==> config.mk <==
export PLATFORM = ihp-sg13g2
export DESIGN_NAME = tx_fifo_uart
export DESIGN_NICKNAME = d
export VERILOG_FILES = /design/src/rtl/tx_fifo_uart.sv
export SDC_FILE = /design/constraint.sdc
export NUM_CORES = 1
export LEC_CHECK = 0
export BUFFER_PORTS_ARGS = -buffer_cell sg13g2_buf_2
export CAP_MARGIN = 0
export CELL_PAD_IN_SITES_DETAIL_PLACEMENT = 1
export CELL_PAD_IN_SITES_GLOBAL_PLACEMENT = 2
export CORE_MARGIN = 20
export CORE_UTILIZATION = 44
export DETAILED_ROUTE_END_ITERATION = 6
export HOLD_SLACK_MARGIN = 0.15
export PLACE_DENSITY = 0.85
export SYNTH_ARGS = -nofsm -noshare
export SYNTH_HDL_FRONTEND = slang
export SYNTH_SLANG_ARGS = --single-unit
==> constraint.sdc <==
create_clock -name clk -period 2.1 [get_ports clk]
set_clock_uncertainty 0.1 [all_clocks]
set_input_delay 0.315 -clock clk [delete_from_list [all_inputs] [get_ports clk]]
set_output_delay 0.315 -clock clk [all_outputs]
set_load 0.05 [all_outputs]
==> src/rtl/tx_fifo_uart.sv <==
// tx_fifo_uart
// UART transmitter with a built-in transmit FIFO. Characters queued with
// single-cycle strobes are sent back-to-back, LSB first, framed as
// start, data, [parity], stop.
//
// Optional feature: define TX_PARITY_EN to add a parity bit after the data
// bits. PARITY_ODD then selects odd (1) or even (0) parity. Without the
// macro there is no parity state and PARITY_ODD has no effect.
//
// Ports:
//   clk      in   system clock, rising edge
//   reset    in   synchronous active-high reset
//   din      in   character to enqueue, sampled when send=1
//   send     in   single-cycle enqueue strobe
//   full     out  FIFO holds FIFO_DEPTH entries
//   empty    out  FIFO holds no entries
//   busy     out  a frame is on the line
//   sent     out  pulse in the last cycle of each frame's final stop bit
//   overflow out  sticky: a send arrived while full (cleared by reset)
//   tx_out   out  registered serial line, idle high
//
// State  | meaning
// IDLE   | line high, waiting for a queued character
// START  | start bit (low)
// DATA   | data bits, LSB first
// PARITY | parity bit (TX_PARITY_EN only)
// STOP   | STOP_BITS stop bits (high)
module tx_fifo_uart #(
    parameter int CLK_FREQUENCY = 100_000_000,
    parameter int BAUD_RATE     = 19_200,
    parameter int DATA_BITS     = 8,
    parameter int STOP_BITS     = 1,
    parameter int FIFO_DEPTH    = 4,
    parameter int PARITY_ODD    = 1
) (
    input  logic                 clk,
    input  logic                 reset,
    input  logic [DATA_BITS-1:0] din,
    input  logic                 send,
    output logic                 full,
    output logic                 empty,
    output logic                 busy,
    output logic                 sent,
    output logic                 overflow,
    output logic                 tx_out
);

    localparam int BAUD_DIV = CLK_FREQUENCY / BAUD_RATE;
    localparam int BAUD_W   = $clog2(BAUD_DIV);
    localparam int PTR_W    = $clog2(FIFO_DEPTH);
    localparam int CNT_W    = PTR_W + 1;

    localparam logic [BAUD_W-1:0] BAUD_LAST = BAUD_W'(BAUD_DIV - 1);
    localparam logic [2:0]        DATA_LAST = 3'(DATA_BITS - 1);
    localparam logic [2:0]        STOP_LAST = 3'(STOP_BITS - 1);

    typedef enum logic [2:0] {
        S_IDLE,
        S_START,
        S_DATA,
`ifdef TX_PARITY_EN
        S_PARITY,
`endif
        S_STOP
    } state_t;

    // ---------------- FIFO ----------------
    logic [DATA_BITS-1:0] mem_q [FIFO_DEPTH];
    logic [PTR_W-1:0]     wr_ptr_q, rd_ptr_q;
    logic [CNT_W-1:0]     count_q;
    logic                 overflow_q;
    logic                 push, pop;
    logic [DATA_BITS-1:0] head;

    assign full  = (count_q == CNT_W'(FIFO_DEPTH));
    assign empty = (count_q == '0);
    // full is the registered view from before the edge, so a push into a
    // full FIFO is dropped even when a pop frees a slot in the same cycle.
    assign push  = send & ~full;
    assign head  = mem_q[rd_ptr_q];
    assign overflow = overflow_q;

    always_ff @(posedge clk) begin
        if (push) begin
            mem_q[wr_ptr_q] <= din;
        end
    end

    always_ff @(posedge clk) begin
        if (reset) begin
            wr_ptr_q   <= '0;
            rd_ptr_q   <= '0;
            count_q    <= '0;
            overflow_q <= 1'b0;
        end else begin
            if (push) wr_ptr_q <= wr_ptr_q + 1'b1;
            if (pop)  rd_ptr_q <= rd_ptr_q + 1'b1;
            case ({push, pop})
                2'b10:   count_q <= count_q + 1'b1;
                2'b01:   count_q <= count_q - 1'b1;
                default: count_q <= count_q;
            endcase
            if (send && full) overflow_q <= 1'b1;
        end
    end

    // ---------------- transmitter FSM ----------------
    state_t               state_q, state_d;
    logic [BAUD_W-1:0]    baud_q, baud_d;
    logic [2:0]           bit_q, bit_d;
    logic [DATA_BITS-1:0] shift_q, shift_d;
    logic                 tx_q, tx_d;
    logic                 baud_end;
`ifdef TX_PARITY_EN
    logic                 par_q, par_d;
`endif

    assign baud_end = (baud_q == BAUD_LAST);
    assign busy     = (state_q != S_IDLE);
    assign tx_out   = tx_q;

    always_comb begin
        state_d = state_q;
        // State changes only happen on baud_end, so the wrap to zero is
        // also the clear on state entry.
        baud_d  = baud_end ? '0 : baud_q + 1'b1;
        bit_d   = bit_q;
        shift_d = shift_q;
        pop     = 1'b0;
        sent    = 1'b0;
`ifdef TX_PARITY_EN
        par_d   = par_q;
`endif
        case (state_q)
            S_IDLE: begin
                baud_d = '0;
                if (!empty) begin
                    pop     = 1'b1;
                    state_d = S_START;
                end
            end
            S_START: begin
                if (baud_end) begin
                    state_d = S_DATA;
                    bit_d   = '0;
                end
            end
            S_DATA: begin
                if (baud_end) begin
                    shift_d = shift_q >> 1;
                    if (bit_q == DATA_LAST) begin
                        bit_d = '0;
`ifdef TX_PARITY_EN
                        state_d = S_PARITY;
`else
                        state_d = S_STOP;
`endif
                    end else begin
                        bit_d = bit_q + 1'b1;
                    end
                end
            end
`ifdef TX_PARITY_EN
            S_PARITY: begin
                if (baud_end) begin
                    state_d = S_STOP;
                    bit_d   = '0;
                end
            end
`endif
            S_STOP: begin
                if (baud_end) begin
                    if (bit_q == STOP_LAST) begin
                        sent = 1'b1;
                        // Chain straight into the next start bit when more
                        // characters are waiting.
                        if (!empty) begin
                            pop     = 1'b1;
                            state_d = S_START;
                        end else begin
                            state_d = S_IDLE;
                        end
                    end else begin
                        bit_d = bit_q + 1'b1;
                    end
                end
            end
            default: state_d = S_IDLE;
        endcase

        if (pop) begin
            shift_d = head;
`ifdef TX_PARITY_EN
            par_d   = (^head) ^ 1'(PARITY_ODD);
`endif
        end

        // tx is registered from the next state so it lines up with state_q.
        case (state_d)
            S_START:  tx_d = 1'b0;
            S_DATA:   tx_d = shift_d[0];
`ifdef TX_PARITY_EN
            S_PARITY: tx_d = par_d;
`endif
            default:  tx_d = 1'b1;
        endcase
    end

    always_ff @(posedge clk) begin
        if (reset) begin
            state_q <= S_IDLE;
            baud_q  <= '0;
            bit_q   <= '0;
            shift_q <= '0;
            tx_q    <= 1'b1;
`ifdef TX_PARITY_EN
            par_q   <= 1'b0;
`endif
        end else begin
            state_q <= state_d;
            baud_q  <= baud_d;
            bit_q   <= bit_d;
            shift_q <= shift_d;
            tx_q    <= tx_d;
`ifdef TX_PARITY_EN
            par_q   <= par_d;
`endif
        end
    end

endmodule

==> impl_metrics.tcl, run 1 <==
set metrics [dict create \
    outcome "finished with violations" \
    failed_checks "fanout limit" \
    numCtsBuffers 17 \
    setup_viol 0 \
    place.gp.congestion 0.4704 \
    crit_top_cell "nand4_1" \
    critPathMaxFanout 6 \
    power_density_nw_per_um2 546.1 \
    ant_nets 0 \
    die-area_um2 24200 \
    antenna_cells 0 \
    max_freq_ghz 0.5472 \
    grt_antenna_before_repair 0 \
    maxSlewHeadroom 0.8216 \
    drv_cap 0 \
    period_needed_ps 1828 \
    insertion_delay_ps 330 \
    tritoncts "done" \
    die_h_um 155.6 \
    vias 2192 \
    fin_cells 396 \
    post-place-ws_ps 400.7 \
    syn_inst 275 \
    worstSetupPathType "reg2out" \
    core-area_um2 12630 \
    drt_pass1_iterations 4 \
    row_count 29 \
    grt_pass1_vias 2314 \
    drtIter0Drc 76 \
    dp_hpwl_um 6771 \
    drc 0 \
    cts_root_buffer "buf_4" \
    final_hold_viol_count 0 \
    boundaryPins 17 \
    drv_slew 0 \
    drive_above_1_share 0.09343 \
    critPathSlowestCell "dfrbpq_1" \
    synth_cell_types 29 \
    io_buffers 16 \
    place_inst 356 \
    drt_wl_total_um 9299 \
    synth.yosys.seq_area_share 0.5754 \
    viasPerCell 5.535 \
    setup_ws_ps 272.4 \
    irDropWorstVdd_v 0.007999 \
    ctsResizeCount 0 \
    reg2reg_slack_ps 440 \
    grt_usage 0.05498 \
    wl_per_cell_um 23.48 \
    hold_class "reg2reg" \
    start_util 0.4652 \
    design_area_um2 7112 \
    worstPathRequired_ps 1680 \
    ys.flop_type "dfrbpq_1" \
    fanout_violations 1 \
    tns_ps 0 \
    placed_area_um2 6483 \
    slowest_delay_ps 240 \
    leakagePower_nw 346.8 \
    avgSynthCellArea_um2 21.36 \
    ys_ff_latch 69 \
    nets 398 \
    rsz0062_at_grt "no" \
    worstSetupEndpointType "output pin" \
    grt_pass1_wl_um 14930 \
    finalCritPeriodShare 0.8703 \
    htreeDepth 4 \
    worst_setup_hold_path_clk_slew_ps 30 \
    cp-start-kind "flop" \
    worstPathCellList "nand4_1 -> nor4_2 -> nand4_1 -> inv_1 -> buf_2" \
    grt_start_max_net_pins 17 \
    taps 0 \
    syn_area_um2 5875 \
    cts_buffer_depth 2 \
    die_x_um 155.6 \
    tightest_slew_ps 447.4 \
    critPathArrivalTime_ps 1410 \
    syn2layout_area_growth_pct 21.06 \
    power.total_mw 3.884 \
    clock-sinks 69 \
    yosysWarnings 1 \
    gr-total-overflow 0 \
]
## metrics by stage
step	util	hold WS, ps
after floorplan	-	167.3
after global placement	0.5134	173.8
after detailed placement	0.5134	187.0
after CTS	0.5621	197.6
after global routing	0.5632	216.3
final	0.5632	195.2
## registers in the layout, summed over array words and instances, names as in the netlist, named ones only
signal,flops
mem_q,32
wr_ptr_q,2
tx_out,1
rd_ptr_q,2
baud_q,13
count_q,3
overflow,1
bit_q,3
state_q,2
shift_q,8
## Yosys cell counts (all sizes together) (5+ instances only)
cell / number / area share
a21oi: 17 / 0.027
a22oi: 6 / 0.011
and2: 7 / 0.011
buf: 14 / 0.019
dfrbpq: 69 / 0.58
inv: 9 / 0.0083
mux2: 36 / 0.11
mux4: 8 / 0.052
nand2: 10 / 0.012
nand3: 15 / 0.023
nand4: 7 / 0.013
nor2: 24 / 0.030
nor2b: 5 / 0.0077
nor3: 10 / 0.017
o21ai: 8 / 0.012
xnor2: 9 / 0.022
xor2: 7 / 0.017
## path summary, 6_finish.rpt
check / startpoint / endpoint / depth (start not counted)
min reg2reg: overflow / overflow / 2
max reg2reg: baud_q[2] / shift_q[2] / 8
min: overflow / overflow / 2
max: baud_q[2] / sent / 5
## per-layer routing
layer | up-vias | track usage | wire length, um
Metal5 | - | 0 | 0
Metal4 | 0 | 0 | 113
Metal3 | 24 | 0.07642 | 3506
Metal2 | 970 | 0.1531 | 5679
Metal1 | 1198 | - | -
## worst max-delay path: cells and delay by family (launching register included)
family | cells | cell delay (ps)
simple gates | 3 | 530
buf+inv | 2 | 300
flops | 1 | 240
## layout by cell type, fill, tap and decap left out, types with 5 or more instances in the layout
cell type / netlist / routed
a21oi_1: 16 / 16
dfrbpq_1: 69 / 69
buf_1: 12 / 13
nand2_1: 10 / 10
buf_8: 0 / 16
nand4_1: 7 / 7
tiehi: 1 / 69
o21ai_1: 8 / 8
mux4_1: 8 / 8
buf_2: 1 / 16
dlygate4sd3_1: 0 / 10
nor3_1: 9 / 9
nand3_1: 15 / 15
xnor2_1: 9 / 9
and2_1: 7 / 7
xor2_1: 7 / 7
nor2_1: 24 / 24
a22oi_1: 6 / 6
nor2b_1: 5 / 5
inv_1: 9 / 20
mux2_1: 36 / 36
## report_power, final
group / internal [mW] / total (mW) / switching, mW
sequential: 2.18 / 2.32 / 0.142
combinational: 0.321 / 0.597 / 0.276
clock: 0.589 / 0.965 / 0.376
total: 3.09 / 3.88 / 0.795
## final cells by class
cell class / count / area (um^2)
multi-input combinational: 182 / 2328
clock inverter: 11 / 59.88
tie: 69 / 500.8
clock buffer: 17 / 391.9
timing repair buffer: 39 / 402.8
inverter: 9 / 48.99
fill: 800 / 5516
sequential: 69 / 3380
## kinds of logic (layout without fill, tap and decap cells)
| kind of cell | after synthesis | count (layout) | synth area share |
|---|---|---|---|
| AO/OA/AOI/OAI | 33 | 33 | 0.05494 |
| XOR/XNOR | 16 | 16 | 0.03953 |
| buffers and inverters | 23 | 76 | 0.02718 |
| flip-flops | 69 | 69 | 0.5754 |
| multiplexers | 44 | 44 | 0.1631 |
| other | 1 | 69 | 0.001235 |
| AND/OR/NAND/NOR | 89 | 89 | 0.1387 |
## what timing repair did
item | CTS | global route
setup buffers | 0 | 2
endpoints found under the hold margin | 36 | 0
endpoints found under the setup margin | 0 | 1
hold buffers | 10 | 0
(Power assumes the default switching activity.)
==> inputs of run 2 (changes only) <==
--- a/config.mk
+++ b/config.mk
@@ -5,15 +5,17 @@
 export SDC_FILE = /design/constraint.sdc
 export NUM_CORES = 1
 export LEC_CHECK = 0
+export ABC_AREA = 1
 export BUFFER_PORTS_ARGS = -buffer_cell sg13g2_buf_2
 export CAP_MARGIN = 0
 export CELL_PAD_IN_SITES_DETAIL_PLACEMENT = 1
 export CELL_PAD_IN_SITES_GLOBAL_PLACEMENT = 2
 export CORE_MARGIN = 20
-export CORE_UTILIZATION = 44
+export CORE_UTILIZATION = 40
 export DETAILED_ROUTE_END_ITERATION = 6
 export HOLD_SLACK_MARGIN = 0.15
-export PLACE_DENSITY = 0.85
+export PLACE_DENSITY = 0.84
+export SKIP_LAST_GASP = 1
 export SYNTH_ARGS = -nofsm -noshare
 export SYNTH_HDL_FRONTEND = slang
 export SYNTH_SLANG_ARGS = --single-unit
==> impl_metrics.tcl, run 2 <==
set metrics [dict create \
    grt_usage 0.05824 \
    failed_checks "fanout limit" \
    worstSetupEndpointType "output pin" \
    die-area_um2 25930 \
    start_util 0.4151 \
    die_h_um 161.0 \
    nets 509 \
    maxSlewHeadroom 0.8490 \
    tritoncts "done" \
    ys.flop_type "dfrbpq_1" \
    power.total_mw 3.986 \
    synth_area_leaders "dfrbpq_1, nand2_1, o21ai_1" \
    setup_viol 0 \
    worst_setup_hold_path_clk_slew_ps 30 \
    rr_worst_depth 10 \
    viasPerCell 5.278 \
    drt_pass1_iterations 4 \
    ant_nets 0 \
    synth.yosys.seq_area_share 0.5768 \
    worstPathRequired_ps 1680 \
    tightest_slew_ps 378.6 \
    irDropWorstVdd_v 0.008284 \
    synth_most_common_cell "nand2_1" \
    drt_wl_total_um 10210 \
    cp-start-kind "flop" \
    htreeDepth 4 \
    ys_ff_latch 69 \
    syn_area_um2 5861 \
    max_freq_ghz 0.6181 \
    grt_pass1_vias 2854 \
    cp_num_cells 5 \
    period_needed_ps 1618 \
    grt_antenna_before_repair 0 \
    core-area_um2 14120 \
    clock-sinks 69 \
    outcome "finished with violations" \
    metal2_length_um 5829 \
    taps 0 \
    final_common_cell "nand2_1" \
    crit_buf_inv 2 \
    drc 0 \
    wl_metal3_um 4316 \
    cts_root_buffer "buf_4" \
    synth_cell_types 25 \
    fanout_violations 1 \
    avgSynthCellArea_um2 15.59 \
    worstPathCellList "nand3_1 -> nor2_1 -> nand3_1 -> inv_1 -> buf_2" \
    critPathSlowestCell "dfrbpq_1" \
    vias 2676 \
    row_count 31 \
    dp_hpwl_um 7646 \
    die_x_um 161.0 \
    boundaryPins 17 \
    insertion_delay_ps 330 \
    wl_per_cell_um 20.13 \
    cts_buffer_depth 2 \
    antenna_cells 0 \
    leakagePower_nw 416.8 \
    yosysWarnings 1 \
    syn2layout_area_growth_pct 22.48 \
    numCtsBuffers 17 \
    drv_slew 0 \
    path_delay_family "simple AND/OR/NAND/NOR gates" \
    synth_top_area_share 0.5768 \
    finalCritPeriodShare 0.7705 \
    critPathArrivalTime_ps 1200 \
    crit_top_cell "nand3_1" \
    hold_class "reg2reg" \
    whs_path_depth 1 \
    synth_top_cell_by_area "dfrbpq_1" \
    critPathMaxFanout 4 \
    place.gp.congestion 0.4763 \
    ctsResizeCount 0 \
    tns_ps 0 \
    dr_wl_metal4_um 61 \
    grt_pass1_wl_um 17430 \
    regMostFlops "mem_q" \
    drtIter0Drc 114 \
    syn_inst 376 \
    largestRegisters "mem_q (32), baud_q (13), shift_q (8)" \
    rsz0062_at_grt "no" \
    largest_reg_flops 32 \
    yosys-top-cells-count "nand2_1, dfrbpq_1, o21ai_1, nor2_1, inv_1" \
    mostFrequentLayoutCells "nand2_1, dfrbpq_1, tiehi" \
    gr-total-overflow 0 \
    drv_cap 0 \
    grt_start_max_net_pins 17 \
    power_density_nw_per_um2 555.3 \
    final_hold_viol_count 0 \
    drive_above_1_share 0.08087 \
    slowest_delay_ps 210 \
    worstSetupPathType "reg2out" \
    io_buffers 16 \
]
## run 2: cell types whose count changed after synthesis, sizes merged, moves of 6 or more
cell   delta
mux2     -36
a21oi    +13
inv      +32
nor3      +9
a22oi     +6
nand2    +69
o21ai    +35
nor2     +19
xnor2     -9
mux4      -8
xor2      -7
## run 2: final timing paths
path              startpoint    endpoint  slack [ps]
hold / removal     baud_q[0]   baud_q[0]         190
setup reg to reg   baud_q[0]  shift_q[6]         500
hold reg to reg    baud_q[0]   baud_q[0]         190
setup / recovery   baud_q[0]        sent         480
## run 2: worst reg2reg max path, stage by stage, from the launching register on
cell and delay (ps):
dfrbpq_1 210, nand3_1 170, nor2_1 150, nand3_1 140
nand2_2 100, nand2_2 120, inv_2 60, buf_1 180
nor2_2 130, nand2_1 60, a21oi_1 70
## run 2: area by class of cell
class	count	area [um^2]
Sequential cell	69	3380
Timing Repair Buffer	45	455.4
Multi-Input combinational cell	255	2163
Clock buffer	17	391.9
Tie cell	69	500.8
Clock inverter	11	59.88
Inverter	41	226.8
Fill cell	999	6940
## run 2: through the flow
| step | std cells | cell area, um^2 | hold WS [ps] | setup WS (ps) | util |
|---|---|---|---|---|---|
| after global placement | 468 | 6546 | 172.9 | 492.1 | 0.4637 |
| after CTS | 507 | 7178 | 188.8 | 430.5 | 0.5084 |
| after detailed placement | 468 | 6546 | 176.1 | 468.4 | 0.4637 |
| after global routing | 507 | 7178 | 205.0 | 278.9 | 0.5084 |
| final | 507 | 7178 | 185.9 | 482.0 | 0.5084 |
| after floorplan | 444 | 6354 | 160.2 | 601.8 | - |
## run 2: per-layer routing
layer | up-vias | track usage | part of all wire
Metal4 | 0 | 0 | 0.0060
Metal1 | 1485 | - | -
Metal3 | 11 | 0.08615 | 0.42
Metal2 | 1180 | 0.1552 | 0.57
Metal5 | - | 0 | 0
## run 2: cells by family after synthesis
kind of cell	count (synthesis)	synth area share
AND/OR/NAND/NOR	169	0.2316
AO/OA/AOI/OAI	86	0.1374
buffers and inverters	51	0.05295
other	1	0.001238
flip-flops	69	0.5768
## run 2: power breakdown
group | switching (mW) | internal, mW | total (mW)
combinational | 0.472 | 0.246 | 0.718
clock | 0.384 | 0.590 | 0.973
sequential | 0.106 | 2.19 | 2.29
total | 0.962 | 3.02 | 3.99
## run 2: what timing repair did
action	4_1_cts	5_1_grt
hold buffers	11	0
endpoints found under the hold margin	36	0
setup buffers	0	0
==> inputs of run 3 (changes only) <==
--- a/config.mk
+++ b/config.mk
@@ -11,10 +11,10 @@
 export CELL_PAD_IN_SITES_DETAIL_PLACEMENT = 1
 export CELL_PAD_IN_SITES_GLOBAL_PLACEMENT = 2
 export CORE_MARGIN = 20
-export CORE_UTILIZATION = 40
+export CORE_UTILIZATION = 36
 export DETAILED_ROUTE_END_ITERATION = 6
 export HOLD_SLACK_MARGIN = 0.15
-export PLACE_DENSITY = 0.84
+export PLACE_DENSITY = 0.8
 export SKIP_LAST_GASP = 1
 export SYNTH_ARGS = -nofsm -noshare
 export SYNTH_HDL_FRONTEND = slang
==> constraint.sdc (replaced) <==
create_clock -name clk -period 1.3 [get_ports clk]
set_clock_uncertainty 0.1 [all_clocks]
set_input_delay 0.195 -clock clk [delete_from_list [all_inputs] [get_ports clk]]
set_output_delay 0.195 -clock clk [all_outputs]
set_load 0.05 [all_outputs]
==> impl_metrics.tcl, run 3 (synthesized netlist as in run 2, its figures left out) <==
set metrics [dict create \
    outcome "finished with violations" \
    failed_checks "fanout limit, setup timing" \
    slowest_delay_ps 190 \
    power.switching_mw 1.667 \
    drt_pass1_iterations 6 \
    p_sw_frac 0.2462 \
    critPathMaxFanout 2 \
    grt_usage 0.05594 \
    mostFrequentLayoutCells "tiehi, nand2_1, dfrbpq_1" \
    vias 2913 \
    cp-start-kind "flop" \
    tightest_slew_ps 192.6 \
    comb_power_share 0.221 \
    grt_antenna_before_repair 0 \
    max_freq_ghz 0.7117 \
    dp_hpwl_um 8146 \
    rsz0062_at_grt "yes" \
    setup_viol 16 \
    grt_pass1_vias 3136 \
    maxSlewHeadroom 0.9232 \
    leakagePower_nw 477.6 \
    gr-total-overflow 0 \
    fin_util 0.5033 \
    boundaryPins 17 \
    design_area_um2 7985 \
    row_count 33 \
    die-area_um2 28090 \
    worstSetupEndpointType "output pin" \
    placed_area_um2 6958 \
    pwr-share-seq 0.549 \
    worstPathRequired_ps 1000 \
    finalCritPeriodShare 1.081 \
    tritoncts "done" \
    period_needed_ps 1405 \
    grt_pass1_wl_um 18140 \
    viasPerCell 5.138 \
    drv_cap 0 \
    worstPathCellList "nand2_2 -> nor4_2 -> nand3_1 -> buf_1 -> inv_2 -> buf_8" \
    taps 0 \
    drc 0 \
    drtIter0Drc 90 \
    largestRegisters "mem_q (32), baud_q (13), shift_q (8)" \
    power_density_nw_per_um2 847.8 \
    start_util 0.3694 \
    ant_nets 0 \
    drt_wl_total_um 11170 \
    fanout_violations 1 \
    final_common_cell "tiehi" \
    wl_per_cell_um 19.69 \
    regMostFlops "mem_q" \
    p_int_mw 5.103 \
    grt_start_max_net_pins 17 \
    die_x_um 167.6 \
    worst_setup_hold_path_clk_slew_ps 30 \
    setup_ws_ps -105.0 \
    place.gp.congestion 0.4821 \
    io_buffers 16 \
    drv_slew 0 \
    post-place-ws_ps -63.63 \
    worstSetupPathType "reg2out" \
    numCtsBuffers 17 \
    insertion_delay_ps 330 \
    cts_root_buffer "buf_4" \
    final_hold_viol_count 0 \
    largest_reg_flops 32 \
    irDropWorstVdd_v 0.01038 \
    clock-sinks 69 \
    htreeDepth 4 \
    antenna_cells 0 \
    critPathArrivalTime_ps 1110 \
    nets 569 \
    cts_buffer_depth 2 \
    critPathSlowestCell "dfrbpq_2" \
    hold_class "reg2reg" \
    drive_above_1_share 0.1817 \
    core-area_um2 15870 \
    p_clk_frac 0.230 \
    syn2layout_area_growth_pct 36.25 \
    die_h_um 167.6 \
]
==> run 3: changes by cell type in the layout (fill, tap and decap cells not counted), sizes merged <==
cell | before | now
buf | 51 | 111
==> run 3: critical path: cells and delay by family (launching register included) <==
family,cells,cell delay [ps]
buf+inv,3,210
flops,1,190
simple gates,3,370
==> run 3: area by class of cell <==
type,instances,area [um^2]
repair buffers,105,1085
flip-flops and latches,69,3387
fillers,1118,7882
tie cells,69,500.8
clock inverters,11,59.88
inverters,41,241.3
multi-input cells,255,2319
clock buffers,17,391.9
==> run 3: stage by stage <==
step | hold slack (ps) | std cells | total power [mW] | setup TNS [ps]
final | 191.9 | 567 | 6.770 | -508.8
after global placement | 173.9 | 506 | 4.977 | -109.3
after CTS | 192.6 | 548 | 6.699 | -307.6
after detailed placement | 177.0 | 506 | 5.024 | -583.1
after floorplan | 160.2 | 444 | 4.529 | 0
after global routing | 201.7 | 567 | 7.113 | -3001
==> run 3: power by group through the flow <==
stage | registers [mW] | clock network [mW] | logic (mW)
6_report | 3.72 | 1.56 | 1.50
3_5_place_dp | 3.74 | 0 | 1.29
2_1_floorplan | 3.71 | 0 | 0.818
5_1_grt | 3.75 | 1.68 | 1.68
4_1_cts | 3.71 | 1.60 | 1.39
3_3_place_gp | 3.73 | 0 | 1.25
==> run 3: per-layer routing <==
| layer | routed length, um | up-vias | GRT usage |
|---|---|---|---|
| Metal1 | - | 1598 | - |
| Metal4 | 97 | 0 | 0 |
| Metal2 | 6451 | 1292 | 0.1471 |
| Metal3 | 4618 | 23 | 0.08423 |
| Metal5 | 0 | - | 0 |
==> run 3: final timing paths <==
path / from / to / slack, ps / cells past startpoint
hold / removal: mem_q[0][0] / mem_q[0][0] / 190 / 2
hold reg to reg: mem_q[0][0] / mem_q[0][0] / 190 / 2
setup reg to reg: state_q[1] / count_q[0] / -40 / 11
setup / recovery: state_q[1] / sent / -110 / 6
==> run 3: timing repair <==
| item | in CTS | in global routing |
|---|---|---|
| hold buffers | 11 | 0 |
| pin swaps | 4 | 15 |
| resized for setup | 23 | 33 |
| setup buffers | 4 | 20 |
| setup endpoints to repair | 29 | 67 |
| hold endpoints to repair | 48 | 0 |
